**src/rtl/demux_stream_1n_if.sv**
```systemverilog
// rtl/demux_stream_1n_if.sv - stream, steering and per-channel output bundle for demux_stream_1n
interface demux_stream_1n_if #(
    parameter int DATA_WIDTH = 8,
    parameter int NUM_CH     = 4
);
    localparam int SEL_W = $clog2(NUM_CH);

    logic                         mode;
    logic [SEL_W-1:0]             sel;
    logic                         rr_restart;
    logic                         in_valid;
    logic [DATA_WIDTH-1:0]        in_data;
    logic                         in_ready;
    logic [NUM_CH*DATA_WIDTH-1:0] out_data;
    logic [NUM_CH-1:0]            out_valid;
    logic [NUM_CH-1:0]            out_ready;
    logic [SEL_W-1:0]             cur_ch;
    logic                         sel_err;

    modport master (
        output mode, sel, rr_restart, in_valid, in_data, out_ready,
        input  in_ready, out_data, out_valid, cur_ch, sel_err
    );

    modport slave (
        input  mode, sel, rr_restart, in_valid, in_data, out_ready,
        output in_ready, out_data, out_valid, cur_ch, sel_err
    );
endinterface

```
**src/rtl/demux_stream_1n.sv**
```systemverilog
// rtl/demux_stream_1n.sv - registered 1:N stream demux, explicit select or burst round-robin
// DEMUX_ZERO_IDLE_EN: invalid lanes read 0 and drained lanes are cleared.
module demux_stream_1n #(
    parameter int DATA_WIDTH = 8,
    parameter int NUM_CH     = 4,
    parameter int BURST_LEN  = 1
) (
    input  logic             clk,
    input  logic             reset,
    demux_stream_1n_if.slave bus
);
    localparam int SEL_W = $clog2(NUM_CH);
    localparam int CNT_W = (BURST_LEN > 1) ? $clog2(BURST_LEN) : 1;
    localparam logic [SEL_W:0]   NUM_CH_EXT = (SEL_W + 1)'(NUM_CH);
    localparam logic [SEL_W-1:0] CH_LAST    = SEL_W'(NUM_CH - 1);
    localparam logic [CNT_W-1:0] CNT_LAST   = CNT_W'(BURST_LEN - 1);

    logic [DATA_WIDTH-1:0] lane_q [NUM_CH];
    logic [NUM_CH-1:0]     valid_q;
    logic [SEL_W-1:0]      ptr_q;
    logic [CNT_W-1:0]      beat_q;
    logic                  err_q;

    logic [SEL_W-1:0]      target;
    logic                  legal;
    logic                  target_free;
    logic                  ready;
    logic                  accept;
    logic                  drop;
    logic [NUM_CH-1:0]     free;
    logic [NUM_CH-1:0]     wr_en;

    // in_ready must not look at in_valid, so it is built from steering and channel state only
    always_comb begin
        target      = bus.mode ? ptr_q : bus.sel;
        legal       = ({1'b0, target} < NUM_CH_EXT);
        free        = ~valid_q | bus.out_ready;
        target_free = 1'b0;
        for (int k = 0; k < NUM_CH; k++) begin
            if (target == SEL_W'(k)) begin
                target_free = free[k];
            end
        end
        ready  = legal ? target_free : 1'b1;
        accept = bus.in_valid && ready && legal;
        drop   = bus.in_valid && !legal;
        wr_en  = '0;
        for (int k = 0; k < NUM_CH; k++) begin
            wr_en[k] = accept && (target == SEL_W'(k));
        end
    end

    always_ff @(posedge clk) begin
        if (reset) begin
            for (int k = 0; k < NUM_CH; k++) begin
                lane_q[k] <= '0;
            end
            valid_q <= '0;
            ptr_q   <= '0;
            beat_q  <= '0;
            err_q   <= 1'b0;
        end else begin
            err_q <= drop;
            // a write wins over a drain on the same lane, giving back-to-back throughput
            for (int k = 0; k < NUM_CH; k++) begin
                if (wr_en[k]) begin
                    lane_q[k]  <= bus.in_data;
                    valid_q[k] <= 1'b1;
                end else if (valid_q[k] && bus.out_ready[k]) begin
                    valid_q[k] <= 1'b0;
`ifdef DEMUX_ZERO_IDLE_EN
                    lane_q[k]  <= '0;
`endif
                end
            end
            if (bus.rr_restart) begin
                ptr_q  <= '0;
                beat_q <= '0;
            end else if (accept && bus.mode) begin
                if (beat_q == CNT_LAST) begin
                    beat_q <= '0;
                    ptr_q  <= (ptr_q == CH_LAST) ? '0 : ptr_q + SEL_W'(1);
                end else begin
                    beat_q <= beat_q + CNT_W'(1);
                end
            end
        end
    end

    assign bus.in_ready  = ready;
    assign bus.out_valid = valid_q;
    assign bus.cur_ch    = ptr_q;
    assign bus.sel_err   = err_q;

    for (genvar k = 0; k < NUM_CH; k++) begin : g_lane
`ifdef DEMUX_ZERO_IDLE_EN
        assign bus.out_data[k*DATA_WIDTH +: DATA_WIDTH] = lane_q[k] & {DATA_WIDTH{valid_q[k]}};
`else
        assign bus.out_data[k*DATA_WIDTH +: DATA_WIDTH] = lane_q[k];
`endif
    end
endmodule

```
**src/flat_wrapper.sv**
```systemverilog
// flat-port wrapper written by rule: the top's interface ports become plain ports
module demux_stream_1n_flat 
#(
    parameter int DATA_WIDTH = 8,
    parameter int NUM_CH     = 4,
    parameter int BURST_LEN  = 1
)
  (clk, reset, bus_mode, bus_sel, bus_rr_restart, bus_in_valid, bus_in_data, bus_out_ready, bus_in_ready, bus_out_data, bus_out_valid, bus_cur_ch, bus_sel_err);
  demux_stream_1n_if #(.DATA_WIDTH(DATA_WIDTH), .NUM_CH(NUM_CH)) bus_i ();
  input  logic clk;
  input  logic reset;
  input wire logic [$bits(bus_i.mode)-1:0] bus_mode;
  input wire logic [$bits(bus_i.sel)-1:0] bus_sel;
  input wire logic [$bits(bus_i.rr_restart)-1:0] bus_rr_restart;
  input wire logic [$bits(bus_i.in_valid)-1:0] bus_in_valid;
  input wire logic [$bits(bus_i.in_data)-1:0] bus_in_data;
  input wire logic [$bits(bus_i.out_ready)-1:0] bus_out_ready;
  output wire logic [$bits(bus_i.in_ready)-1:0] bus_in_ready;
  output wire logic [$bits(bus_i.out_data)-1:0] bus_out_data;
  output wire logic [$bits(bus_i.out_valid)-1:0] bus_out_valid;
  output wire logic [$bits(bus_i.cur_ch)-1:0] bus_cur_ch;
  output wire logic [$bits(bus_i.sel_err)-1:0] bus_sel_err;
  assign bus_i.mode = bus_mode;
  assign bus_i.sel = bus_sel;
  assign bus_i.rr_restart = bus_rr_restart;
  assign bus_i.in_valid = bus_in_valid;
  assign bus_i.in_data = bus_in_data;
  assign bus_i.out_ready = bus_out_ready;
  assign bus_in_ready = bus_i.in_ready;
  assign bus_out_data = bus_i.out_data;
  assign bus_out_valid = bus_i.out_valid;
  assign bus_cur_ch = bus_i.cur_ch;
  assign bus_sel_err = bus_i.sel_err;
  demux_stream_1n #(.DATA_WIDTH(DATA_WIDTH), .NUM_CH(NUM_CH), .BURST_LEN(BURST_LEN)) u_core (.clk(clk), .reset(reset), .bus(bus_i));
endmodule
```
**config.mk**
```make
export PLATFORM = asap7
export DESIGN_NAME = demux_stream_1n_flat
export DESIGN_NICKNAME = d
export VERILOG_FILES = /design/src/rtl/demux_stream_1n_if.sv /design/src/rtl/demux_stream_1n.sv /design/src/flat_wrapper.sv
export SDC_FILE = /design/constraint.sdc
export NUM_CORES = 1
export LEC_CHECK = 0
export ABC_CLOCK_PERIOD_IN_PS = 185
export BUFFER_PORTS_ARGS = -buffer_cell BUFx2_ASAP7_75t_R
export CORE_ASPECT_RATIO = 1.25
export CORE_MARGIN = 1
export CORE_UTILIZATION = 45
export CORNER = BC
export CTS_CLUSTER_DIAMETER = 50
export CTS_CLUSTER_SIZE = 30
export DETAILED_ROUTE_END_ITERATION = 10
export HOLD_SLACK_MARGIN = 10.0
export PLACE_DENSITY_LB_ADDON = 0.2
export SYNTH_ARGS = -nofsm -noshare
export SYNTH_HDL_FRONTEND = slang
export SYNTH_SLANG_ARGS = --single-unit
```
**constraint.sdc**
```tcl
# times in ps, capacitances in fF
create_clock -name clk -period 185 [get_ports clk]
set_input_delay 37 -clock clk [delete_from_list [all_inputs] [get_ports clk]]
set_output_delay 37 -clock clk [all_outputs]
set_load 3 [all_outputs]
```
==> results of run 1 <==
per-stage QoR:
stage	cells	util [%]	TNS, ps
2_1_floorplan	192	-	-609.8
3_3_place_gp	312	57.97	-1220
3_5_place_dp	312	57.97	-1260
4_1_cts	329	61.50	-1136
5_1_grt	329	61.50	-1388
6_report	329	61.50	-1119
registers in the layout, summed over array words and instances (netlist names):
| signal | count |
|---|---|
| u_core.bus.cur_ch | 2 |
| u_core.bus.out_valid | 4 |
| u_core.lane_q | 32 |
power by group through the flow:
stage,combinational [W],sequential [W],clock [W]
2_1_floorplan,0.0000957,0.000344,0
6_report,0.000147,0.000332,0.000154
5_1_grt,0.000153,0.000333,0.000164
4_1_cts,0.000148,0.000332,0.000155
3_5_place_dp,0.000133,0.000345,0
3_3_place_gp,0.000133,0.000345,0
cell families (layout without fill, tap and decap cells):
group	after synthesis	in the layout	synth area share [%]
other	1	1	0.1811
AO/OA/AOI/OAI	77	77	32.95
flip-flops	38	38	45.87
buffers and inverters	53	126	11.77
AND/OR/NAND/NOR	23	27	9.234
routing by layer:
| metal | routed length, um | GRT usage, % | part of all wire [%] |
|---|---|---|---|
| M6 | 0 | 0 | 0 |
| M5 | 30 | 3.481 | 5.6 |
| M4 | 49 | 3.235 | 9.2 |
| M3 | 249 | 15.54 | 47 |
| M2 | 202 | 16.57 | 38 |
| M7 | 0 | 0 | 0 |
worst paths after layout:
check        slack (ps)                 endpoint  cells after the start                     from
max                 -43             bus_in_ready                      6     u_core.bus.cur_ch[0]
min                  12     u_core.bus.cur_ch[0]                      3           bus_rr_restart
max reg2reg         -35      u_core.lane_q[0][6]                      8     u_core.bus.cur_ch[0]
min reg2reg          61  u_core.bus.out_valid[0]                      3  u_core.bus.out_valid[0]
layout make-up:
| cell class | count | area (sq um) |
|---|---|---|
| Inverter | 42 | 1.866 |
| Clock buffer | 7 | 0.5103 |
| Tie cell | 1 | 0.04374 |
| Sequential cell | 38 | 11.10 |
| Fill cell | 311 | 20.21 |
| Timing Repair Buffer | 76 | 6.109 |
| Multi-Input combinational cell | 104 | 10.83 |
| Clock inverter | 1 | 0.07290 |
| Tap cell | 60 | 1.750 |
repair_timing:
| action | CTS | global route |
|---|---|---|
| setup buffers | 4 | 0 |
| hold endpoints to repair | 4 | 0 |
| setup endpoints to repair | 39 | 39 |
| gates cloned | 4 | 0 |
| gates resized for setup | 10 | 0 |
| pin swaps | 8 | 2 |
| hold buffers | 1 | 0 |
cell usage in the layout, fill, tap and decap left out, drive strengths merged, types with 2 or more instances in the layout:
cell type / n
AND2: 6
AND3: 5
AO21: 33
AO32: 2
AOI21: 5
BUF: 83
DFFHQN: 38
INV: 43
NAND2: 9
OA21: 4
OA211: 33
OR2: 4
worst max-delay path, cell delays in order, from the launching register on:
cell and delay, ps:
DFFHQNx1 47, INVx2 9, AO32x1 24, AND2x2 15, OR4x2 30, BUFx6f 14
BUFx6f 12
==> summary.txt, run 1 <==
Die
  – Die ar.: 87.16 sq um
  – Total core area: about 52 sq um
  – Starting Density: 46.03%
  – Site Rows: 30
  – Die width: about 8.6 um
  – Io pins: around 60
  – Die Y-Extent: 10.19 um

Setup path
  – Startpoint types: flip-flop
  – Crit Path Class: reg2out
  – Worst Setup End Kind: primary output
  – Critical Path RT: 148 ps
  – Worst Path Max Fanout: 3
  – CP arrival: 191 ps

Synthesis
  – Synth cell types: 20
  – Share of the synthesized area in the top cell type: 45.87%
  – Area leader, netlist: DFFHQNx1
  – Synth Warn #: 1
  – Async S/R FF share, synth: 0%
  – Syn Area/Cell: 0.1258 sq um
  – Sequential fraction of the synthesis area: between 40% and 50%
  – Ys flop type: DFFHQNx1
  – Largest cells by area after synthesis: DFFHQNx1 (46%), OA211x2 (16%), AO21x1 (12%)
  – Most common library cells after synthesis: INVx1 (40), DFFHQNx1 (38), AO21x1 (33), OA211x2 (33), BUFx2 (7)
  – Syn Inst Count: between 150 and 200
  – Synthesized area: about 24 sq um
  – Net Count, Synth: 211
  – #FFs+latches synth: 38
  – Most common cell in the netlist: INVx1

GRT
  – Global Route Usage Sum: 7.941%
  – First-pass GRT wire length: 866 um
  – Pin count of the biggest net entering global routing: 35
  – Vias in the first global route: around 1900
  – Gr ovfl total: 0

Power
  – Register share of total power: 52.5%
  – Total power: 0.0006329 W
  – Internal power: 0.0004511 W
  – Psw: 0.0001818 W
  – Max rail drop VDD: around 4.5 mV
  – Power per cell area: just under 20000 nW/um^2
  – Leakage power: 22.39 nW
  – Clock group share of total power: 24.3%
  – Combinational power share: 23.2%
  – Sw Share: 28.73%

Status
  – Failing checks: negative setup slack
  – Status: finished with violations

Timing
  – # setup viols final: 38
  – Slew @ Worst Pin: 51.07 ps
  – Fin. max-slew vios: 0
  – Fin crit period: 227.7 ps
  – Period utilization: 123.1%
  – Hold Fails Final Rpt: 0
  – Peak Freq: 4392 MHz
  – Relative slew slack: 84.04%
  – Setup ws final: -42.68 ps
  – Final Skew: 3.830 ps
  – Worst Hold Slack: 12.26 ps
  – RSZ-0062 raised after global routing: yes

Placed design
  – DP Area: 30.43 sq um
  – Post-DP HPWL: 389.4 um
  – Gpl congestion: 0.5185
  – DP Worst Slack: -35.93 ps
  – I/O Buffers: 57

Finish
  – Layout Nets: 287
  – Share of cells above drive strength 1: a little over half
  – Area grow syn2layout: 33.62%
  – Design area: ~32 sq um
  – # diodes: 0

Clock tree
  – Clock Sink Count: 38
  – CTS tree: done
  – H-tree depth: 2
  – CTS Buf Count: 5
  – Skew-Pair Late Insertion Delay: 39 ps
  – Clk slew on worst S/H paths: 26 ps
  – Clock root cell: BUFx2
  – Bufs on Longest Clock Path: 2

Detailed routing
  – # DRC: 0
  – Vias: 1958
  – Final ANT Viol Nets: 0
  – Final WL: roughly 530 um
  – Via density: 5.951
  – 1st-iter DRT viols: 54
  – WL per Instance: 1.614 um
  – Drt first pass iters: 3

Flow run
  – # Max-Cap Violations: 0

Min path
  – HP Class: in2reg
Power figures use the tool's default switching activity.
==> run 2: changes to the inputs <==
REMOVE_ABC_BUFFERS = 1   (was unset)
==> run 2 against run 1 <==
Effect of this change:
- the flow still finishes with violations (negative setup slack)
- combinational power rose by 22%
- clock skew fell by 0.18 ps
- first-iteration DRC count fell by 30%
- via count rose by 2.6%
- global-route usage fell by 0.20 points
- wire length rose by 5.5%
- critical path depth fell by 1
- cell area rose by 5.7%
- fmax fell by 0.84%
- power rose by 4.1%
- highest routed layer unchanged
==> summary.txt, run 2 (synthesis gave the netlist of run 1 again) <==
Setup path
  – Slowest cell on the critical path: DFFHQNx2
  – CP max stage delay: 51 ps (+4 ps)
  – CP arrival: 193 ps (+2 ps)
  – Worst Setup End Kind: primary output
  – Worst Path Max Fanout: 4 (+1)
  – Startpoint types: flip-flop
  – Levels on crit path: 5 (-1)
  – Reg-to-reg setup timing slack: -38 ps (-4 ps)
  – CP delay by family, top: flip-flops
  – Reg-to-reg endpoint: u_core.lane_q[2][0]
  – R2R Path Start: u_core.bus.cur_ch[1]
  – Crit path buffers/inverters: 2 (-1)
  – FF-to-FF path depth: 8 (unchanged)
  – Crit Path Class: reg2out
  – Most used cell, CP: BUFx6f
  – Cell chain of the critical path: AO32x1, AND2x2, OR4x2, BUFx6f, BUFx6f
  – Critical Path RT: 148 ps (about the same)

Clock tree
  – Skew-Pair Late Insertion Delay: 39 ps (about the same)
  – Clock Sink Count: 38 (unchanged)
  – CTS Buf Count: 5 (unchanged)
  – CTS tree: done
  – H-tree depth: 2 (unchanged)
  – Clk slew on worst S/H paths: 25 ps (about the same)
  – Bufs on Longest Clock Path: 2 (unchanged)
  – Clock root cell: BUFx2

Finish
  – Area grow syn2layout: 41.22%
  – Final Non-Filler Cells: 337 (+2.4%)
  – Commonest non-fill, non-tap cells in the layout: BUFx2 (61), INVx1 (40), DFFHQNx1 (37), AO21x1 (33), OA211x2 (33)
  – Design area: 34.12 sq um (+5.7%)
  – Layout Nets: 297 (+3.5%)
  – Share of cells above drive strength 1: 54.87% (+1.7 points)
  – Commonest non-fill, non-tap cell in the layout: BUFx2
  – Top reg by flops: u_core.lane_q
  – Max reg flops: 32 (unchanged)
  – # diodes: 0 (unchanged)

Timing
  – # setup viols final: 39 (+2.6%)
  – Fin. max-slew vios: 0 (unchanged)
  – Slew @ Worst Pin: 58.15 ps (+7.079 ps)
  – Relative slew slack: 81.83% (-2.2 points)
  – Hold Fails Final Rpt: 0 (unchanged)
  – Setup ws final: -44.61 ps (-1.931 ps)
  – Period utilization: 124.1% (+1.0 points)
  – Fin crit period: 229.6 ps (+1.931 ps)
  – RSZ-0062 raised after global routing: yes
  – Peak Freq: 4355 MHz (-0.84%)
  – Final Skew: 3.646 ps (-0.1834 ps)

Die
  – Io pins: 59 (unchanged)
  – Die width: 8.553 um (unchanged)
  – Die Y-Extent: 10.19 um (unchanged)
  – Die ar.: 87.16 sq um (unchanged)
  – Starting Density: 46.03% (unchanged)
  – Total core area: 52.49 sq um (unchanged)
  – Site Rows: 30 (unchanged)

Detailed routing
  – 1st-iter DRT viols: 38 (-30%)
  – # DRC: 0 (unchanged)
  – Drt first pass iters: 3 (unchanged)
  – Vias: 2009 (+2.6%)
  – WL per Instance: 1.662 um (+3.0%)
  – Final ANT Viol Nets: 0 (unchanged)
  – Via density: 5.961 (+0.17%)
  – Final WL: 560 um (+5.5%)

Status
  – Failing checks: negative setup slack
  – Status: finished with violations

Placed design
  – DP Area: 30.49 sq um (+0.19%)
  – Post-DP HPWL: 370.6 um (-4.8%)
  – Placed Cells: 312 (unchanged)
  – I/O Buffers: 57 (unchanged)
  – Gpl congestion: 0.5143 (-0.81%)

Power
  – Power per cell area: 19310 nW/um^2 (-1.5%)
  – Leakage power: 24.68 nW (+10%)
  – Max rail drop VDD: 3.986 mV (-12%)
  – Total power: 0.0006590 W (+4.1%)

GRT
  – Vias in the first global route: 1844 (-3.5%)
  – Global Route Usage Sum: 7.743% (-0.20 points)
  – Gr ovfl total: 0 (unchanged)
  – First-pass GRT wire length: 856 um (-1.2%)
  – Pin count of the biggest net entering global routing: 35 (unchanged)

Min path
  – Hold depth: 3 (unchanged)
  – Critical hold path startpoint: bus_rr_restart
  – HP Class: in2reg
  – Hold path endpoint: u_core.bus.cur_ch[0]

Flow run
  – # Max-Cap Violations: 0 (unchanged)
-- run 2: final cells by class --
type                            instances  area [sq um]
Fill cell                             303         18.37
Sequential cell                        38         11.10
Multi-Input combinational cell        104         10.89
Timing Repair Buffer                   86         7.990
Inverter                               42         1.866
Tap cell                               60         1.750
Clock buffer                            6        0.4811
Tie cell                                1       0.04374
-- run 2: worst max-delay path by stage --
stage | startpoint | to | slack (ps)
2_1_floorplan | u_core.bus.cur_ch[1] | u_core.lane_q[3][0] | -72
3_3_place_gp | bus_mode | u_core.lane_q[2][1] | -37
3_5_place_dp | bus_mode | u_core.lane_q[2][0] | -38
4_1_cts | u_core.bus.cur_ch[0] | bus_in_ready | -45
5_1_grt | u_core.bus.cur_ch[0] | bus_in_ready | -50
6_report | u_core.bus.cur_ch[1] | bus_in_ready | -45
-- run 2: routing by layer --
| metal | routed length, um | global-route usage, % | up-vias |
|---|---|---|---|
| M1 | - | - | 817 |
| M2 | 204 | 15.84 | 1023 |
| M3 | 278 | 15.84 | 134 |
| M4 | 49 | 2.865 | 35 |
| M5 | 27 | 3.179 | 0 |
| M6 | 0 | 0 | 0 |
| M7 | 0 | 0 | - |
-- run 2: power breakdown --
part           internal (W)  total, W  switching [W]
combinational     0.0000960  0.000180      0.0000840
sequential         0.000328  0.000332     0.00000421
clock             0.0000497  0.000147      0.0000972
total              0.000474  0.000659       0.000185
-- run 2: worst min-delay path: cells and delay by family --
family	cells	cell delay (ps)
and+or+nand+nor	1	12
buffers and inverters	2	15
-- run 2: metrics by stage --
stage,setup TNS [ps],utilization [%],hold WS (ps),setup slack [ps]
floorplan,-2228,-,31.73,-71.59
global placement,-1308,58.08,49.91,-36.82
detailed placement,-1359,58.08,50.13,-37.87
CTS,-977.6,62.08,11.36,-44.52
global route,-1548,65.00,11.78,-50.25
finish,-1313,65.00,12.26,-44.61
-- run 2: timing repair --
item,CTS,global route
hold buffers,1,0
pin swaps,5,11
endpoints found under the setup margin,39,39
resized for setup,17,22
cloned,5,2
hold endpoints to repair,4,0
setup buffers,5,6
==> run 3: changes to the inputs <==
GPL_TIMING_DRIVEN = 0   (was unset)
==> run 3 against run 2 <==
Effect of this change:
- the flow still finishes with violations (negative setup slack)
- largest cell class is now multi-input combinational cells
- first-iteration DRC count grew 2.6%
- clock skew grew 0.059 ps
- critical path type unchanged
- register-to-register slack better by 3 ps
- fmax grew 3.3%
- core utilization is 2.6 points lower
==> summary.txt, run 3 (synthesis gave the netlist of run 1 again) <==
Finish
  – Design area: 32.73 sq um (-4.1%)
  – Commonest non-fill, non-tap cells in the layout: BUFx2 (64), INVx1 (40), DFFHQNx1 (37), AO21x1 (33), OA211x2 (33)
  – Top reg by flops: u_core.lane_q
  – Max reg flops: 32 (unchanged)
  – Share of cells above drive strength 1: 53.33% (-1.5 points)
  – Layout Nets: 288 (-3.0%)
  – Final Non-Filler Cells: 330 (-2.1%)
  – Commonest non-fill, non-tap cell in the layout: BUFx2
  – # diodes: 0 (unchanged)
  – Area grow syn2layout: 35.49%

Flow run
  – # Max-Cap Violations: 0 (unchanged)

Status
  – Failing checks: negative setup slack
  – Status: finished with violations

Die
  – Io pins: 59 (unchanged)
  – Die Y-Extent: 10.19 um (unchanged)
  – Starting Density: 46.03% (unchanged)
  – Die ar.: 87.16 sq um (unchanged)
  – Total core area: 52.49 sq um (unchanged)
  – Die width: 8.553 um (unchanged)
  – Site Rows: 30 (unchanged)

GRT
  – Pin count of the biggest net entering global routing: 35 (unchanged)
  – Vias in the first global route: 1963 (+6.5%)
  – Gr ovfl total: 0 (unchanged)
  – First-pass GRT wire length: 905 um (+5.7%)
  – Global Route Usage Sum: 8.223% (+0.48 points)

Detailed routing
  – 1st-iter DRT viols: 39 (+2.6%)
  – Vias: 2036 (+1.3%)
  – Drt first pass iters: 2 (-1)
  – Final WL: 561 um (+0.18%)
  – Final ANT Viol Nets: 0 (unchanged)
  – Via density: 6.170 (+3.5%)
  – # DRC: 0 (unchanged)
  – WL per Instance: 1.700 um (+2.3%)

Clock tree
  – Clock Sink Count: 38 (unchanged)
  – CTS tree: done
  – Clock root cell: BUFx2
  – Clk slew on worst S/H paths: 26 ps (about the same)
  – Bufs on Longest Clock Path: 2 (unchanged)
  – CTS Buf Count: 5 (unchanged)
  – Skew-Pair Late Insertion Delay: 39 ps (about the same)
  – H-tree depth: 2 (unchanged)

Setup path
  – Critical path origin: u_core.bus.cur_ch[1]
  – Critical Path RT: 148 ps (about the same)
  – CP delay by family, top: flip-flops
  – Reg-to-reg endpoint: u_core.lane_q[3][4]
  – R2R Path Start: u_core.bus.cur_ch[1]
  – Crit path buffers/inverters: 2 (unchanged)
  – CP max stage delay: 50 ps (about the same)
  – FF-to-FF path depth: 9 (+1)
  – Worst Setup End Kind: primary output
  – Crit Path Class: reg2out
  – Startpoint types: flip-flop
  – CP endpoint: bus_in_ready
  – CP arrival: 185 ps (-7 ps)
  – Worst Path Max Fanout: 4 (unchanged)
  – Reg-to-reg setup timing slack: -35 ps (+3 ps)
  – Levels on crit path: 5 (unchanged)
  – Cell chain of the critical path: INVx2, AND3x1, OA21x2, OR4x2, BUFx6f
  – Slowest cell on the critical path: DFFHQNx2

Min path
  – HP Class: in2reg

Placed design
  – I/O Buffers: 57 (unchanged)
  – Placed Cells: 298 (-4.5%)
  – Gpl congestion: 0.4909 (-4.5%)
  – DP Area: 29.09 sq um (-4.6%)
  – DP Worst Slack: -102.8 ps (-64.97 ps)
  – Post-DP HPWL: 361.7 um (-2.4%)

Timing
  – RSZ-0062 raised after global routing: yes
  – Slew @ Worst Pin: 138.9 ps (+80.78 ps)
  – # setup viols final: 39 (unchanged)
  – Relative slew slack: 56.58% (-25 points)
  – Fin crit period: 222.3 ps (-7.278 ps)
  – Final setup TNS: -958.1 ps (+355.4 ps)
  – Hold Fails Final Rpt: 0 (unchanged)
  – Peak Freq: 4498 MHz (+3.3%)
  – Final Skew: 3.705 ps (+0.05865 ps)
  – Worst Hold Slack: 16.15 ps (+3.893 ps)
  – Fin. max-slew vios: 0 (unchanged)
  – Setup ws final: -37.34 ps (+7.278 ps)
  – Period utilization: 120.2% (-3.9 points)

Power
  – Leakage power: 22.71 nW (-8.0%)
  – Power per cell area: 20870 nW/um^2 (+8.1%)
  – Max rail drop VDD: 4.478 mV (+12%)
[run 3: power breakdown]
| group | switching (W) | leakage [nW] | internal (W) |
|---|---|---|---|
| logic | 0.0000802 | 15.9 | 0.0000756 |
| clock network | 0.000103 | 0.576 | 0.0000927 |
| registers | 0.00000421 | 6.28 | 0.000328 |
| total | 0.000187 | 22.7 | 0.000496 |
[run 3: worst register-to-register path: stages (launching register included)]
cell and delay, ps:
DFFHQNx2 50, INVx2 9, AND3x1 14, OA21x2 21
OR4x2 35, BUFx3 19, BUFx12f 16, BUFx6f 13
NAND2x2 10, OA211x2 23
[run 3: layout make-up]
type	instances	area, sq um
Timing Repair Buffer	74	6.007
Tie cell	1	0.04374
Sequential cell	38	11.10
Tap cell	60	1.750
Inverter	42	1.866
Fill cell	313	19.76
Clock buffer	8	0.7873
Multi-Input combinational cell	107	11.18
[run 3: timing repair]
item,in CTS,in global routing
endpoints found under the hold margin,4,1
endpoints found under the setup margin,39,39
gates cloned,8,0
pin swaps,7,0
resized for setup,17,0
hold buffers,1,1
setup buffers,14,0
[run 3: metrics by stage]
stage                     total power (W)  utilization, %
final                           0.0006831           62.36
after global routing            0.0007001           62.36
after CTS                       0.0006831           62.22
after detailed placement        0.0004671           55.42
after global placement          0.0004667           55.42
after floorplan                 0.0004285               -
[run 3: routing by layer]
layer / wire length, um / vias up / GRT usage, %
M7: 0 / - / 0
M6: 0 / 0 / 0
M5: 29 / 0 / 3.128
M4: 55 / 36 / 3.327
M3: 280 / 143 / 17.14
M2: 195 / 1047 / 16.40
M1: - / 810 / -
[run 3: worst min path at each step]
stage / start / end / slack (ps) / depth (start not counted)
6_report: bus_out_ready[1] / u_core.bus.out_valid[1] / 16 / 3
5_1_grt: bus_out_ready[2] / u_core.bus.out_valid[2] / 14 / 3
4_1_cts: bus_rr_restart / u_core.bus.cur_ch[0] / 11 / 3
3_5_place_dp: u_core.bus.out_valid[1] / u_core.bus.out_valid[1] / 50 / 2
3_3_place_gp: u_core.bus.out_valid[0] / u_core.bus.out_valid[0] / 49 / 2
2_1_floorplan: reset / u_core.bus.out_valid[0] / 32 / 1
